==> src/rtl/ysyx_22041207_ifu_if.sv <==
// Instruction-memory bus between the fetch unit and instruction memory:
// a valid/ready request channel and a valid-only response channel.
interface ysyx_22041207_ifu_if;
    localparam int unsigned XLEN = 64;

    logic            imem_req_valid;
    logic            imem_req_ready;
    logic [XLEN-1:0] imem_addr;
    logic            imem_resp_valid;
    logic [XLEN-1:0] imem_resp_data;

    modport master (
        output imem_req_valid,
        output imem_addr,
        input  imem_req_ready,
        input  imem_resp_valid,
        input  imem_resp_data
    );

    modport slave (
        input  imem_req_valid,
        input  imem_addr,
        output imem_req_ready,
        output imem_resp_valid,
        output imem_resp_data
    );
endinterface

==> src/rtl/ysyx_22041207_ifu.sv <==
// Instruction fetch unit: one outstanding imem request, one buffered
// instruction for IF/ID, redirect with squash of in-flight fetches.
module ysyx_22041207_ifu #(
    parameter logic [63:0] RESET_PC = 64'h0000_0000_8000_0000,
    parameter logic [31:0] NOP_INST = 32'h0000_0013
) (
    input  logic                  clk,
    input  logic                  rst_n,
    input  logic                  stall,
    input  logic                  redirect_valid,
    input  logic [63:0]           redirect_pc,
    ysyx_22041207_ifu_if.master   imem,
    output logic [31:0]           inst_o,
    output logic [63:0]           pc_o,
    output logic                  inst_valid_o
);
    localparam int unsigned XLEN = 64;
    localparam int unsigned ILEN = 32;

    typedef enum logic [1:0] {
        S_REQ  = 2'd0,
        S_WAIT = 2'd1,
        S_HOLD = 2'd2
    } state_t;

    state_t          state, state_d;
    logic [XLEN-1:0] pc, pc_d;
    logic [XLEN-1:0] pc_o_d;
    logic [ILEN-1:0] inst_buf, inst_buf_d;
    logic            inst_valid_d;
    logic            drop, drop_d;
    logic [ILEN-1:0] resp_word;
    logic [XLEN-1:0] redirect_target;
    logic            unused_redirect_low;

    assign unused_redirect_low = ^redirect_pc[1:0];
    assign redirect_target     = {redirect_pc[XLEN-1:2], 2'b00};

    assign imem.imem_req_valid = (state == S_REQ);
    assign imem.imem_addr      = {pc[XLEN-1:3], 3'b000};

    // pc[2] picks which half of the aligned doubleword holds the instruction
    assign resp_word = pc[2] ? imem.imem_resp_data[63:32] : imem.imem_resp_data[31:0];
    assign inst_o    = inst_valid_o ? inst_buf : NOP_INST;

    always_ff @(posedge clk or negedge rst_n) begin
        if (!rst_n) begin
            state        <= S_REQ;
            pc           <= RESET_PC;
            pc_o         <= RESET_PC;
            inst_buf     <= NOP_INST;
            inst_valid_o <= 1'b0;
            drop         <= 1'b0;
        end else begin
            state        <= state_d;
            pc           <= pc_d;
            pc_o         <= pc_o_d;
            inst_buf     <= inst_buf_d;
            inst_valid_o <= inst_valid_d;
            drop         <= drop_d;
        end
    end

    always_comb begin
        state_d      = state;
        pc_d         = pc;
        pc_o_d       = pc_o;
        inst_buf_d   = inst_buf;
        inst_valid_d = inst_valid_o;
        drop_d       = drop;

        if (redirect_valid) begin
            // Redirect wins; any request already accepted must have its response dropped
            pc_d         = redirect_target;
            inst_valid_d = 1'b0;
            case (state)
                S_REQ: begin
                    if (imem.imem_req_ready) begin
                        state_d = S_WAIT;
                        drop_d  = 1'b1;
                    end
                end
                S_WAIT: begin
                    if (imem.imem_resp_valid) begin
                        state_d = S_REQ;
                        drop_d  = 1'b0;
                    end else begin
                        drop_d  = 1'b1;
                    end
                end
                default: state_d = S_REQ;
            endcase
        end else begin
            case (state)
                S_REQ: begin
                    if (imem.imem_req_ready) begin
                        state_d = S_WAIT;
                    end
                end
                S_WAIT: begin
                    if (imem.imem_resp_valid) begin
                        if (drop) begin
                            drop_d  = 1'b0;
                            state_d = S_REQ;
                        end else begin
                            inst_buf_d   = resp_word;
                            pc_o_d       = pc;
                            inst_valid_d = 1'b1;
                            state_d      = S_HOLD;
                        end
                    end
                end
                S_HOLD: begin
                    if (!stall) begin
                        inst_valid_d = 1'b0;
                        pc_d         = pc + XLEN'(4);
                        state_d      = S_REQ;
                    end
                end
                default: state_d = S_REQ;
            endcase
        end
    end
endmodule

==> src/flat_wrapper.sv <==
// flat-port wrapper written by rule: the top's interface ports become plain ports
module ysyx_22041207_ifu_flat 
#(
    parameter logic [63:0] RESET_PC = 64'h0000_0000_8000_0000,
    parameter logic [31:0] NOP_INST = 32'h0000_0013
)
  (clk, rst_n, stall, redirect_valid, redirect_pc, inst_o, pc_o, inst_valid_o, imem_imem_req_valid, imem_imem_addr, imem_imem_req_ready, imem_imem_resp_valid, imem_imem_resp_data);
  ysyx_22041207_ifu_if imem_i ();
  input  logic clk;
  input  logic rst_n;
  input  logic stall;
  input  logic redirect_valid;
  input  logic [63:0] redirect_pc;
  output logic [31:0] inst_o;
  output logic [63:0] pc_o;
  output logic inst_valid_o;
  output wire logic [$bits(imem_i.imem_req_valid)-1:0] imem_imem_req_valid;
  output wire logic [$bits(imem_i.imem_addr)-1:0] imem_imem_addr;
  input wire logic [$bits(imem_i.imem_req_ready)-1:0] imem_imem_req_ready;
  input wire logic [$bits(imem_i.imem_resp_valid)-1:0] imem_imem_resp_valid;
  input wire logic [$bits(imem_i.imem_resp_data)-1:0] imem_imem_resp_data;
  assign imem_imem_req_valid = imem_i.imem_req_valid;
  assign imem_imem_addr = imem_i.imem_addr;
  assign imem_i.imem_req_ready = imem_imem_req_ready;
  assign imem_i.imem_resp_valid = imem_imem_resp_valid;
  assign imem_i.imem_resp_data = imem_imem_resp_data;
  ysyx_22041207_ifu #(.RESET_PC(RESET_PC), .NOP_INST(NOP_INST)) u_core (.clk(clk), .rst_n(rst_n), .stall(stall), .redirect_valid(redirect_valid), .redirect_pc(redirect_pc), .imem(imem_i), .inst_o(inst_o), .pc_o(pc_o), .inst_valid_o(inst_valid_o));
endmodule
==> config.mk <==
export PLATFORM = ihp-sg13g2
export DESIGN_NAME = ysyx_22041207_ifu_flat
export DESIGN_NICKNAME = d
export VERILOG_FILES = /design/src/rtl/ysyx_22041207_ifu_if.sv /design/src/rtl/ysyx_22041207_ifu.sv /design/src/flat_wrapper.sv
export SDC_FILE = /design/constraint.sdc
export NUM_CORES = 1
export LEC_CHECK = 0
export ABC_AREA = 1
export BUFFER_PORTS_ARGS = -buffer_cell sg13g2_buf_1
export CORE_MARGIN = 24
export CORE_UTILIZATION = 53
export CTS_CLUSTER_DIAMETER = 150
export DETAILED_ROUTE_END_ITERATION = 12
export GPL_TIMING_DRIVEN = 0
export MAX_ROUTING_LAYER = Metal4
export PLACE_DENSITY_LB_ADDON = 0.15
export SLEW_MARGIN = 20
export SYNTH_ARGS = -nofsm -noshare
export SYNTH_HDL_FRONTEND = slang
export SYNTH_SLANG_ARGS = --single-unit
==> constraint.sdc <==
create_clock -name clk -period 3.5 [get_ports clk]
set_input_delay 0.35 -clock clk [delete_from_list [all_inputs] [get_ports clk]]
set_output_delay 0.35 -clock clk [all_outputs]
set_load 0.05 [all_outputs]
After elaboration in Yosys (flattened, before gate mapping)
Cells that the tools add are included.
{"block": "totals", "ff_bits": 164, "in_bits": 134, "wordCells": 52}
{"block": "classes", "addsub": 1, "eq_ne": 8, "muxes": 24, "n_bitwise": 2, "reduce_logical": 11}
{"op": "64-bit two-way mux", "n": 3}
{"op": "64-bit by 3-bit adder with 64-bit output, second input constant", "n": 1}
{"op": "32-bit two-way mux", "n": 2}
{"op": "2-bit two-way mux", "n": 6}
{"op": "4-bit AND reduction", "n": 3}
{"op": "1-bit two-way mux", "n": 9}
{"op": "3-bit != test, second input constant", "n": 3}
{"op": "2-bit nonzero test", "n": 4}
{"op": "2-bit case mux with 3 select lines", "n": 1}
{"op": "1-bit case mux with 2 select lines", "n": 2}
{"op": "2-bit case mux with 2 select lines", "n": 1}
{"op": "2-bit AND reduction", "n": 2}
{"op": "3-bit by 2-bit != test with 1-bit output, second input constant", "n": 1}
{"op": "3-bit nonzero test", "n": 1}
{"op": "2-bit by 1-bit equality test with 1-bit output, second input constant", "n": 1}
{"op": "2-bit equality test, second input constant", "n": 1}
{"op": "2-bit zero test", "n": 1}
{"op": "2-bit by 1-bit != test with 1-bit output, second input constant", "n": 1}
{"op": "2-bit != test, second input constant", "n": 1}
{"op": "1-bit inverter", "n": 2}

Longest topological paths before layout
Gate-level depths: netlist of run 1.
{"block": "logic_depth", "ltp_word": 4, "mapped_depth": 21, "mapped_depth_nobuf": 20}

Worst setup path after synthesis of run 1
OpenSTA, ideal clock, no wires.
{"block": "synth_path", "path_kind": "reg2reg", "from": "register u_core.pc[2]", "to": "register u_core.pc[59]", "setup_ns": 0.123, "t_arrival_ns": 2.304, "required_ns": 3.377, "slack_ns": 1.072, "stages_incl_launch_ff": 19, "path_cell_list": "dfrbpq_1 > buf_8 > nand2_2 > nor3_2 > nand4_1 > nor3_2 > nand4_1 > nor3_2 > nand4_1 > nor3_2 > nand4_1 > buf_4 > nor3_2 > nand4_1 > nor3_2 > nand2_1 > xnor2_1 > nor2_1 > o21ai_1"}
{"block": "synth_between", "elab_chain_cells": 4}
{"element": "from (decl)", "line_no": "ysyx_22041207_ifu.sv:27", "source": "logic [XLEN-1:0] pc, pc_d;"}
{"element": "from (signal assigned)", "line_no": "ysyx_22041207_ifu.sv:56", "source": "pc <= pc_d;"}
{"element": "64-bit by 3-bit adder with 64-bit output", "line_no": "ysyx_22041207_ifu.sv:116", "source": "pc_d = pc + XLEN'(4);"}
{"element": "64-bit two-way mux", "line_no": "ysyx_22041207_ifu.sv:114", "source": "if (!stall) begin"}
{"element": "64-bit two-way mux", "line_no": "ysyx_22041207_ifu.sv:94", "source": "case (state)"}
{"element": "64-bit two-way mux", "line_no": "ysyx_22041207_ifu.sv:72", "source": "if (redirect_valid) begin"}
No other way between the ends. The select of a mux whose other input is x is not followed.
A chain may end at the register's enable or synchronous reset.

Final worst setup path of run 1
Ends and elaborated chain as after synthesis.

==> qor.txt, run 1 <==
worst hold slack -> 166 ps
largest net degree at the start of global routing -> 17
starting density of the core -> 0.544
register-to-register setup slack -> 400 ps
Worst Path Max Fanout -> 6
area delta synth->final -> 27.3%
main area contributors after synthesis -> dfrbpq_1 51%, nand2_1 14%, o21ai_1 9.0%
vias -> 8719
fmax -> 323 MHz
synthesized cell area -> 15400 um^2
H-tree lvl count -> 5
Clock Latency Late Sink -> 370 ps
top cells by count, synth -> 289 x nand2_1, 160 x dfrbpq_1, 153 x o21ai_1
drt via density -> 5.68
vias in the first global route -> 8911
drt drc -> 0
drt wl/cell -> 28.5 um
Worst R2R End -> u_core.pc[59]
slowest CP cell -> nand4_1
Power Density -> 365 nW/um^2
Worst Reg2Reg Path Length in Cells -> 19
IO Pins -> 296
die height -> 219 um
sw power -> 2.12 mW
Worst Path Arrival -> 3350 ps
setup ws final -> 400 ps
hold_sp -> imem_imem_resp_valid
Max Slew Vio Count -> 0
slowest stage delay, CP -> 300 ps
final setup vio count -> 0
Synth warnings -> 1
Routed Antenna Nets -> 0
Slew headroom -> 0.838
Post-DP HPWL -> 36000 um
gpl congestion -> 0.758
number of distinct library cells after synthesis -> 26
total power -> 7.15 mW
length of routed Metal4 wiring -> 1860 um
post-synthesis sequential area ratio -> 0.508
WHS Path Cells -> 2
grt total ovfl -> 0
antenna violations before repair -> 0
CTS clk-pin slew, worst paths -> 30 ps
wl on Metal2 -> 21600 um
Post-Syn Area per Cell -> 13.8 um^2
Setup crit start -> u_core.pc[2]
Setup Skew -> 4.40 ps
status -> finished with violations
TritonCTS Buffers -> 49
RSZ-0062 raised after global routing -> false
LEAKAGE -> 653 nW
Setup Total Neg Slack -> 0 ps
CP Buf/Inv Count -> 3
CTS tree -> done
Worst path top cell family by delay -> simple AND/OR/NAND/NOR gates
failing checks -> fanout limit
switching part of the total -> 0.296
DRT Pass-1 Iters -> 5
worst hold path class -> in2reg
share of cells above drive strength 1 -> 0.0443
post-synth top area cell -> dfrbpq_1
Worst Setup End Kind -> flip-flop
Worst Setup Path Type -> reg2reg
final hold violation count -> 0
CP cell instances -> buf_8 -> nand2_2 -> nor3_2 -> nand4_1 -> nor3_2 -> nand4_1 -> buf_4 -> nor3_2 -> nand4_1 -> nor3_2 -> nand4_1 -> buf_4 -> nor3_2 -> nand4_1 -> nor3_2 -> nand2_1 -> xnor2_1 -> nor2_1 -> o21ai_1
combinational share of power -> 0.240
clk root buf -> buf_8
post-synthesis sequential element count -> 160
I/O Buffers -> 287
Max Cap Violations -> 0
Worst Tran Pin Value -> 405 ps
Place WS -> 313 ps
Tmin final -> 3100 ps
VDD IR max -> 5150 uV
area of the core -> 28300 um^2
Tap Cells -> 0
prevailing post-synth register cell -> dfrbpq_1
Die Area -> 47800 um^2
hold worst-path end -> u_core.drop
Most Frequent Cell on Critical Path -> nor3_2
area share of the largest cell type after synthesis -> 0.508
gr usage total -> 0.165
Internal -> 5.03 mW
Layout Nets -> 1670
hold_buf cts -> 0
worst r2r src -> u_core.pc[2]
crit start category -> flip-flop
CTS sink cnt -> 160
DRT iter0 DRCs -> 492
clock tree buffer depth -> 3
# diodes -> 0
crit share post-route -> 0.886
most frequent cell after synthesis -> nand2_1
Flop pwr share -> 0.485
drt total wl -> 43800 um
first-pass GRT wire length -> 64500 um
Clk pwr share -> 0.275
max-fanout violation count -> 1
Req. time, crit path -> 3750 ps
Die Width -> 219 um
Gate Count Post-Synth -> 1114
# rows -> 44
Metal3 WL -> 20300 um
final core utilization -> 0.692
layout make-up:
type | instances | area, um^2
inverter | 139 | 757
sequential | 160 | 7840
tie | 5 | 36.3
buffer | 124 | 927
clock buffer | 49 | 1500
timing repair buffer | 367 | 2670
multi-input combinational | 690 | 5890
fill | 1452 | 8720
layer usage:
metal / vias to the layer above / GRT usage / part of all wire
Metal1: 4453 / - / -
Metal2: 3976 / 0.283 / 0.49
Metal3: 290 / 0.198 / 0.46
Metal4: 0 / 0.00596 / 0.043
Metal5: - / - / 0
sequential cells by signal, indices dropped and copies added, names as in the netlist:
| register | flops |
|---|---|
| u_core.pc_o | 62 |
| u_core.inst_valid_o | 1 |
| u_core.pc | 62 |
| u_core.drop | 1 |
| u_core.inst_buf | 32 |
| u_core.state | 2 |
cell families (layout without fill, tap and decap cells):
group / count (synthesis) / in the layout / share of synthesized area
simple gates: 497 / 497 / 0.261
buf+inv: 263 / 679 / 0.109
compound gates: 183 / 183 / 0.110
flops: 160 / 160 / 0.508
xor+xnor: 5 / 5 / 0.00471
mux: 5 / 5 / 0.00588
other cells: 1 / 5 / 0.000471
cells in the final DEF (no fill, tap or decap), drive strengths merged:
master  netlist  final
mux2          5      5
a221oi        3      3
nor3         26     26
tielo         1      5
nand2b       37     37
nand2       290    290
nor2         38     38
a21o          3      3
nor4          3      3
and3          1      1
xnor2         5      5
nand3        90     90
a22oi         8      8
nor2b         2      2
a21oi        16     16
inv         139    139
nand4        10     10
o21ai       153    153
dfrbpq      160    160
buf         124    540
through the flow:
stage | cells | area, um^2
2_1_floorplan | 1118 | 15400
3_3_place_gp | 1405 | 17500
3_5_place_dp | 1483 | 18100
4_1_cts | 1532 | 19600
5_1_grt | 1534 | 19600
6_report | 1534 | 19600
power by group through the flow:
stage | registers (mW) | clock network, mW | logic, mW
finish | 3.47 | 1.97 | 1.72
global route | 3.51 | 2.05 | 1.85
CTS | 3.47 | 1.97 | 1.74
detailed placement | 3.49 | 0 | 1.73
global placement | 3.50 | 0 | 1.68
floorplan | 4.00 | 0 | 0.648
worst max-delay path by stage:
| stage | endpoint | slack, ps | cells after the start |
|---|---|---|---|
| after floorplan | u_core.pc[59] | 1070 | 18 |
| after global placement | u_core.pc_o[23] | -920 | 1 |
| after detailed placement | u_core.pc[59] | 310 | 18 |
| after CTS | u_core.pc[59] | 290 | 18 |
| after global routing | u_core.pc[59] | 70 | 19 |
| final | u_core.pc[59] | 400 | 19 |
what timing repair did:
item                                    4_1_cts  5_1_grt
endpoints found under the setup margin        0        4
resized for setup                             0        0
setup buffers                                 0        2
endpoints found under the hold margin         0        0
(Power assumes the default switching activity.)
==> run 2, diff against run 1 <==
--- a/config.mk
+++ b/config.mk
@@ -13,7 +13,7 @@
 export DETAILED_ROUTE_END_ITERATION = 12
 export GPL_TIMING_DRIVEN = 0
 export MAX_ROUTING_LAYER = Metal4
-export PLACE_DENSITY_LB_ADDON = 0.15
+export PLACE_DENSITY = 0.85
 export SLEW_MARGIN = 20
 export SYNTH_ARGS = -nofsm -noshare
 export SYNTH_HDL_FRONTEND = slang
==> run 2 against run 1 <==
Against the previous run: the run still ends with fanout limit unresolved; via count grew 2.6%; clock power is essentially flat; critical path depth grew 2; clock skew grew 2.1 ps; cell area is essentially flat; fmax grew 1.2%; clock-buffer cell count is the same; core utilization is essentially flat; total power grew 0.39%; sequential cell count is the same; routed wire length grew 3.0%; sequential power is essentially flat; critical endpoint is now u_core.pc[62]; largest cell class unchanged.
==> qor.txt, run 2 (synthesis results as in run 1) <==
total power -> 7.18 mW
setup ws final -> 436 ps
CTS sink cnt -> 160
Die Area -> 47800 um^2
final setup vio count -> 0
Slew headroom -> 0.829
most frequent cells in the layout -> 485 x buf_1, 289 x nand2_1, 160 x dfrbpq_1, 153 x o21ai_1, 139 x inv_1
crit start category -> flip-flop
Worst Setup End Kind -> flip-flop
first-pass GRT wire length -> 66600 um
gpl congestion -> 0.782
DP Area -> 18100 um^2
CTS clk-pin slew, worst paths -> 30 ps
Place WS -> 293 ps
wl on Metal2 -> 22400 um
Req. time, crit path -> 3750 ps
vias in the first global route -> 8850
length of routed Metal4 wiring -> 2470 um
CTS-repair resized insts -> 0
sw power -> 2.15 mW
vias -> 8949
Cells after DPL -> 1481
IO Pins -> 296
Worst Path Arrival -> 3320 ps
largest net degree at the start of global routing -> 17
clk root buf -> buf_8
TritonCTS Buffers -> 49
clock tree buffer depth -> 3
hold_buf cts -> 0
Setup Skew -> 6.52 ps
# diodes -> 0
antenna violations before repair -> 0
Clock Latency Late Sink -> 370 ps
Setup Total Neg Slack -> 0 ps
grt total ovfl -> 0
drt drc -> 0
Layout Nets -> 1670
status -> finished with violations
Top Registers -> u_core.pc (62), u_core.pc_o (62), u_core.inst_buf (32)
drt wl/cell -> 29.4 um
CTS tree -> done
Post-DP HPWL -> 36600 um
share of cells above drive strength 1 -> 0.0450
Max Slew Vio Count -> 0
Power Density -> 366 nW/um^2
Worst Tran Pin Value -> 428 ps
DRT Pass-1 Iters -> 5
Tap Cells -> 0
Worst Setup Path Type -> reg2reg
Routed Antenna Nets -> 0
commonest non-fill, non-tap cell in the layout -> buf_1
max-fanout violation count -> 1
fmax -> 326 MHz
die height -> 219 um
crit share post-route -> 0.876
gr usage total -> 0.171
final hold violation count -> 0
final instance area -> 19600 um^2
Die Width -> 219 um
drt via density -> 5.83
switching part of the total -> 0.299
Metal3 WL -> 20200 um
# rows -> 44
combinational share of power -> 0.240
DRT iter0 DRCs -> 528
area of the core -> 28300 um^2
Tmin final -> 3060 ps
Flop pwr share -> 0.485
Worst Path Max Fanout -> 6
H-tree lvl count -> 5
worst hold path class -> in2reg
Clk pwr share -> 0.276
Internal -> 5.03 mW
area delta synth->final -> 27.3%
I/O Buffers -> 287
starting density of the core -> 0.544
Fillers -> 1391
drt total wl -> 45100 um
non-filler cells, final -> 1534
failing checks -> fanout limit
RSZ-0062 raised after global routing -> false
VDD IR max -> 15100 uV
Max Cap Violations -> 0
LEAKAGE -> 665 nW
top sig layer -> Metal4
register-to-register setup slack -> 440 ps
run 2: what timing repair did:
action	in CTS	in global routing
endpoints found under the setup margin	0	9
hold endpoints to repair	0	0
setup buffers	0	4
run 2: cell type report:
type | count | area (um^2) | share of cell area
plain buffers | 124 | 927 | 0.0472
clock buffers | 49 | 1500 | 0.0766
inverters | 139 | 757 | 0.0385
multi-input cells | 690 | 5890 | 0.300
flip-flops and latches | 160 | 7840 | 0.399
tie cells | 5 | 36.3 | 0.00185
repair buffers | 367 | 2680 | 0.136
run 2: worst max-delay path, stage by stage, from the launching register on:
cell and delay (ps):
dfrbpq_1 190, buf_8 90, nand2_2 70, nor3_2 120, nand4_1 270, nor3_2 180
nand4_1 160, buf_4 120, nor3_2 120, nand4_1 280, nor3_2 140, nand4_1 120
buf_4 120, nor3_2 130, nand4_1 120, buf_2 150, nor3_2 190, nand3_1 120
nand2_1 60, nand3_1 70, nand2_1 60, nand2_1 50
run 2: metrics by stage:
step | util | hold slack (ps)
after global placement | 0.619 | 276
after global routing | 0.693 | 133
after floorplan | - | 268
after detailed placement | 0.638 | 279
after CTS | 0.691 | 132
final | 0.693 | 154
run 2: worst paths after layout:
kind                                        to       startpoint  cells after the start
max                              u_core.pc[62]     u_core.pc[2]                     21
min                               u_core.pc[2]   redirect_pc[2]                      3
max reg2reg                      u_core.pc[62]     u_core.pc[2]                     21
min reg2reg                    u_core.pc_o[30]  u_core.pc_o[30]                      2
max in group asynchronous  u_core.inst_buf[24]            rst_n                      5
min in group asynchronous      u_core.pc_o[54]            rst_n                      2
run 2: power by group through the flow:
stage	Combinational [mW]	Sequential, mW	Clock, mW
after CTS	1.74	3.48	1.98
after global placement	1.67	3.50	0
after detailed placement	1.72	3.49	0
after floorplan	0.648	4.00	0
after global routing	1.85	3.52	2.06
final	1.72	3.48	1.98
run 2: metal layers:
| metal | track usage | up-vias |
|---|---|---|
| Metal2 | 0.302 | 4168 |
| Metal1 | - | 4474 |
| Metal4 | 0.00973 | 0 |
| Metal5 | - | - |
| Metal3 | 0.195 | 307 |
==> run 3, diff against run 2 <==
--- a/config.mk
+++ b/config.mk
@@ -8,12 +8,12 @@
 export ABC_AREA = 1
 export BUFFER_PORTS_ARGS = -buffer_cell sg13g2_buf_1
 export CORE_MARGIN = 24
-export CORE_UTILIZATION = 53
+export CORE_UTILIZATION = 40
 export CTS_CLUSTER_DIAMETER = 150
 export DETAILED_ROUTE_END_ITERATION = 12
 export GPL_TIMING_DRIVEN = 0
 export MAX_ROUTING_LAYER = Metal4
-export PLACE_DENSITY = 0.85
+export PLACE_DENSITY = 0.67
 export SLEW_MARGIN = 20
 export SYNTH_ARGS = -nofsm -noshare
 export SYNTH_HDL_FRONTEND = slang
==> run 3 against run 2 <==
Against the previous run: the run still ends with fanout limit unresolved; die area rose by 25%; cell count shrank 0.13%; first-iteration DRC count shrank 21%; critical path depth decreased by 2; largest cell class unchanged.
==> qor.txt, run 3 (synthesis results as in run 1) <==
status -> finished with violations
failing checks -> fanout limit
Layout Nets -> 1668
clock tree buffer depth -> 3
Die Area -> 59700 um^2
Place WS -> 254 ps
length of routed Metal4 wiring -> 1260 um
Post-DP HPWL -> 38100 um
Worst Reg2Reg Path Length in Cells -> 19
area delta synth->final -> 27.2%
Tap Cells -> 0
clk root buf -> buf_8
gr usage total -> 0.139
IO Pins -> 296
commonest non-fill, non-tap cell in the layout -> buf_1
LEAKAGE -> 1230 nW
final instance area -> 19600 um^2
Slew headroom -> 0.833
Worst path top cell family by delay -> simple AND/OR/NAND/NOR gates
first-pass GRT wire length -> 66700 um
CTS clk-pin slew, worst paths -> 30 ps
CTS sink cnt -> 160
CP cell instances -> buf_8 -> nand2_2 -> nor3_2 -> nand4_1 -> nor3_2 -> nand4_1 -> nor3_2 -> nand4_1 -> buf_4 -> nor3_2 -> nand4_1 -> buf_4 -> nor3_2 -> nand4_1 -> nor3_2 -> nand2_1 -> xnor2_1 -> nor2_1 -> o21ai_1
Max Slew Vio Count -> 0
drt total wl -> 46100 um
drt via density -> 5.63
fmax -> 316 MHz
VDD IR max -> 10900 uV
max-fanout violation count -> 1
Top Registers -> u_core.pc (62), u_core.pc_o (62), u_core.inst_buf (32)
largest net degree at the start of global routing -> 17
Die Width -> 244 um
Power Density -> 366 nW/um^2
CTS-repair resized insts -> 0
slowest CP cell -> nand4_1
Setup crit start -> u_core.pc[2]
CP Depth -> 19
grt total ovfl -> 0
Worst Tran Pin Value -> 418 ps
starting density of the core -> 0.407
hold_buf cts -> 0
wl on Metal2 -> 22900 um
# diodes -> 0
drt drc -> 0
area of the core -> 37800 um^2
# rows -> 51
TritonCTS Buffers -> 49
setup ws final -> 335 ps
die height -> 244 um
antenna violations before repair -> 0
drt wl/cell -> 30.1 um
gpl congestion -> 0.740
DRT Pass-1 Iters -> 4
Metal3 WL -> 21900 um
I/O Buffers -> 287
Max Cap Violations -> 0
register-to-register setup slack -> 340 ps
Req. time, crit path -> 3750 ps
crit share post-route -> 0.904
Worst Setup End Kind -> flip-flop
final setup vio count -> 0
crit path capture -> u_core.pc[59]
RSZ-0062 raised after global routing -> false
DP Area -> 18100 um^2
Most Frequent Cell on Critical Path -> nor3_2
H-tree lvl count -> 5
share of cells above drive strength 1 -> 0.0444
CP Buf/Inv Count -> 3
worst hold path class -> in2reg
Clock Latency Late Sink -> 380 ps
Worst Setup Path Type -> reg2reg
CTS tree -> done
most frequent cells in the layout -> 484 x buf_1, 289 x nand2_1, 160 x dfrbpq_1, 153 x o21ai_1, 139 x inv_1
vias in the first global route -> 8994
worst r2r src -> u_core.pc[2]
Tmin final -> 3160 ps
Worst R2R End -> u_core.pc[59]
DRT iter0 DRCs -> 416
final hold violation count -> 0
slowest stage delay, CP -> 320 ps
Routed Antenna Nets -> 0
Worst Path Arrival -> 3410 ps
Setup Skew -> 19.3 ps
crit start category -> flip-flop
vias -> 8623
Worst Path Max Fanout -> 6
run 3: cell count changes in the layout (fill, tap and decap cells not counted), sizes merged:
cell	before	now
buf	540	538
run 3: tightest hold or removal path, stage by stage:
cell     delay (ps)
buf_1            50
nand2_1          40
a22oi_1          50
run 3: what timing repair did:
action / CTS / global route
hold endpoints to repair: 0 / 0
setup buffers: 0 / 1
endpoints found under the setup margin: 0 / 9
run 3: how the worst min path moves through the flow:
stage | start | endpoint | slack, ps | depth (start not counted)
finish | redirect_pc[3] | u_core.pc[3] | 150 | 3
global route | redirect_pc[19] | u_core.pc[19] | 100 | 3
CTS | redirect_pc[3] | u_core.pc[3] | 120 | 3
detailed placement | u_core.pc_o[2] | u_core.pc_o[2] | 280 | 2
global placement | u_core.pc_o[35] | u_core.pc_o[35] | 280 | 2
floorplan | u_core.inst_buf[0] | u_core.inst_buf[0] | 270 | 2
run 3: final cells by class:
class | instances | area (um^2)
Multi-Input combinational cell | 690 | 5890
Timing Repair Buffer | 365 | 2660
Sequential cell | 160 | 7840
Fill cell | 2280 | 18200
Tie cell | 5 | 36.3
Inverter | 139 | 757
Buffer | 124 | 927
Clock buffer | 49 | 1500
run 3: through the flow:
stage / utilization / instances / total power, mW / setup TNS, ps / hold WS (ps)
finish: 0.518 / 1532 / 7.18 / 0 / 150
floorplan: - / 1118 / 4.65 / 0 / 268
global route: 0.518 / 1532 / 7.46 / 0 / 104
detailed placement: 0.478 / 1482 / 5.23 / 0 / 279
CTS: 0.518 / 1531 / 7.21 / 0 / 123
global placement: 0.463 / 1405 / 5.20 / -165330 / 276
run 3: per-layer routing:
metal   up-vias  GRT usage  part of all wire
Metal1     4472          -                 -
Metal2     3950      0.238              0.50
Metal3      201      0.169              0.47
Metal4        0    0.00103             0.027
Metal5        -          -                 0
run 3: power breakdown:
part / switching [mW] / total, mW / internal [mW]
sequential: 0.199 / 3.47 / 3.27
combinational: 1.31 / 1.73 / 0.413
clock: 0.628 / 1.98 / 1.35
total: 2.14 / 7.18 / 5.03
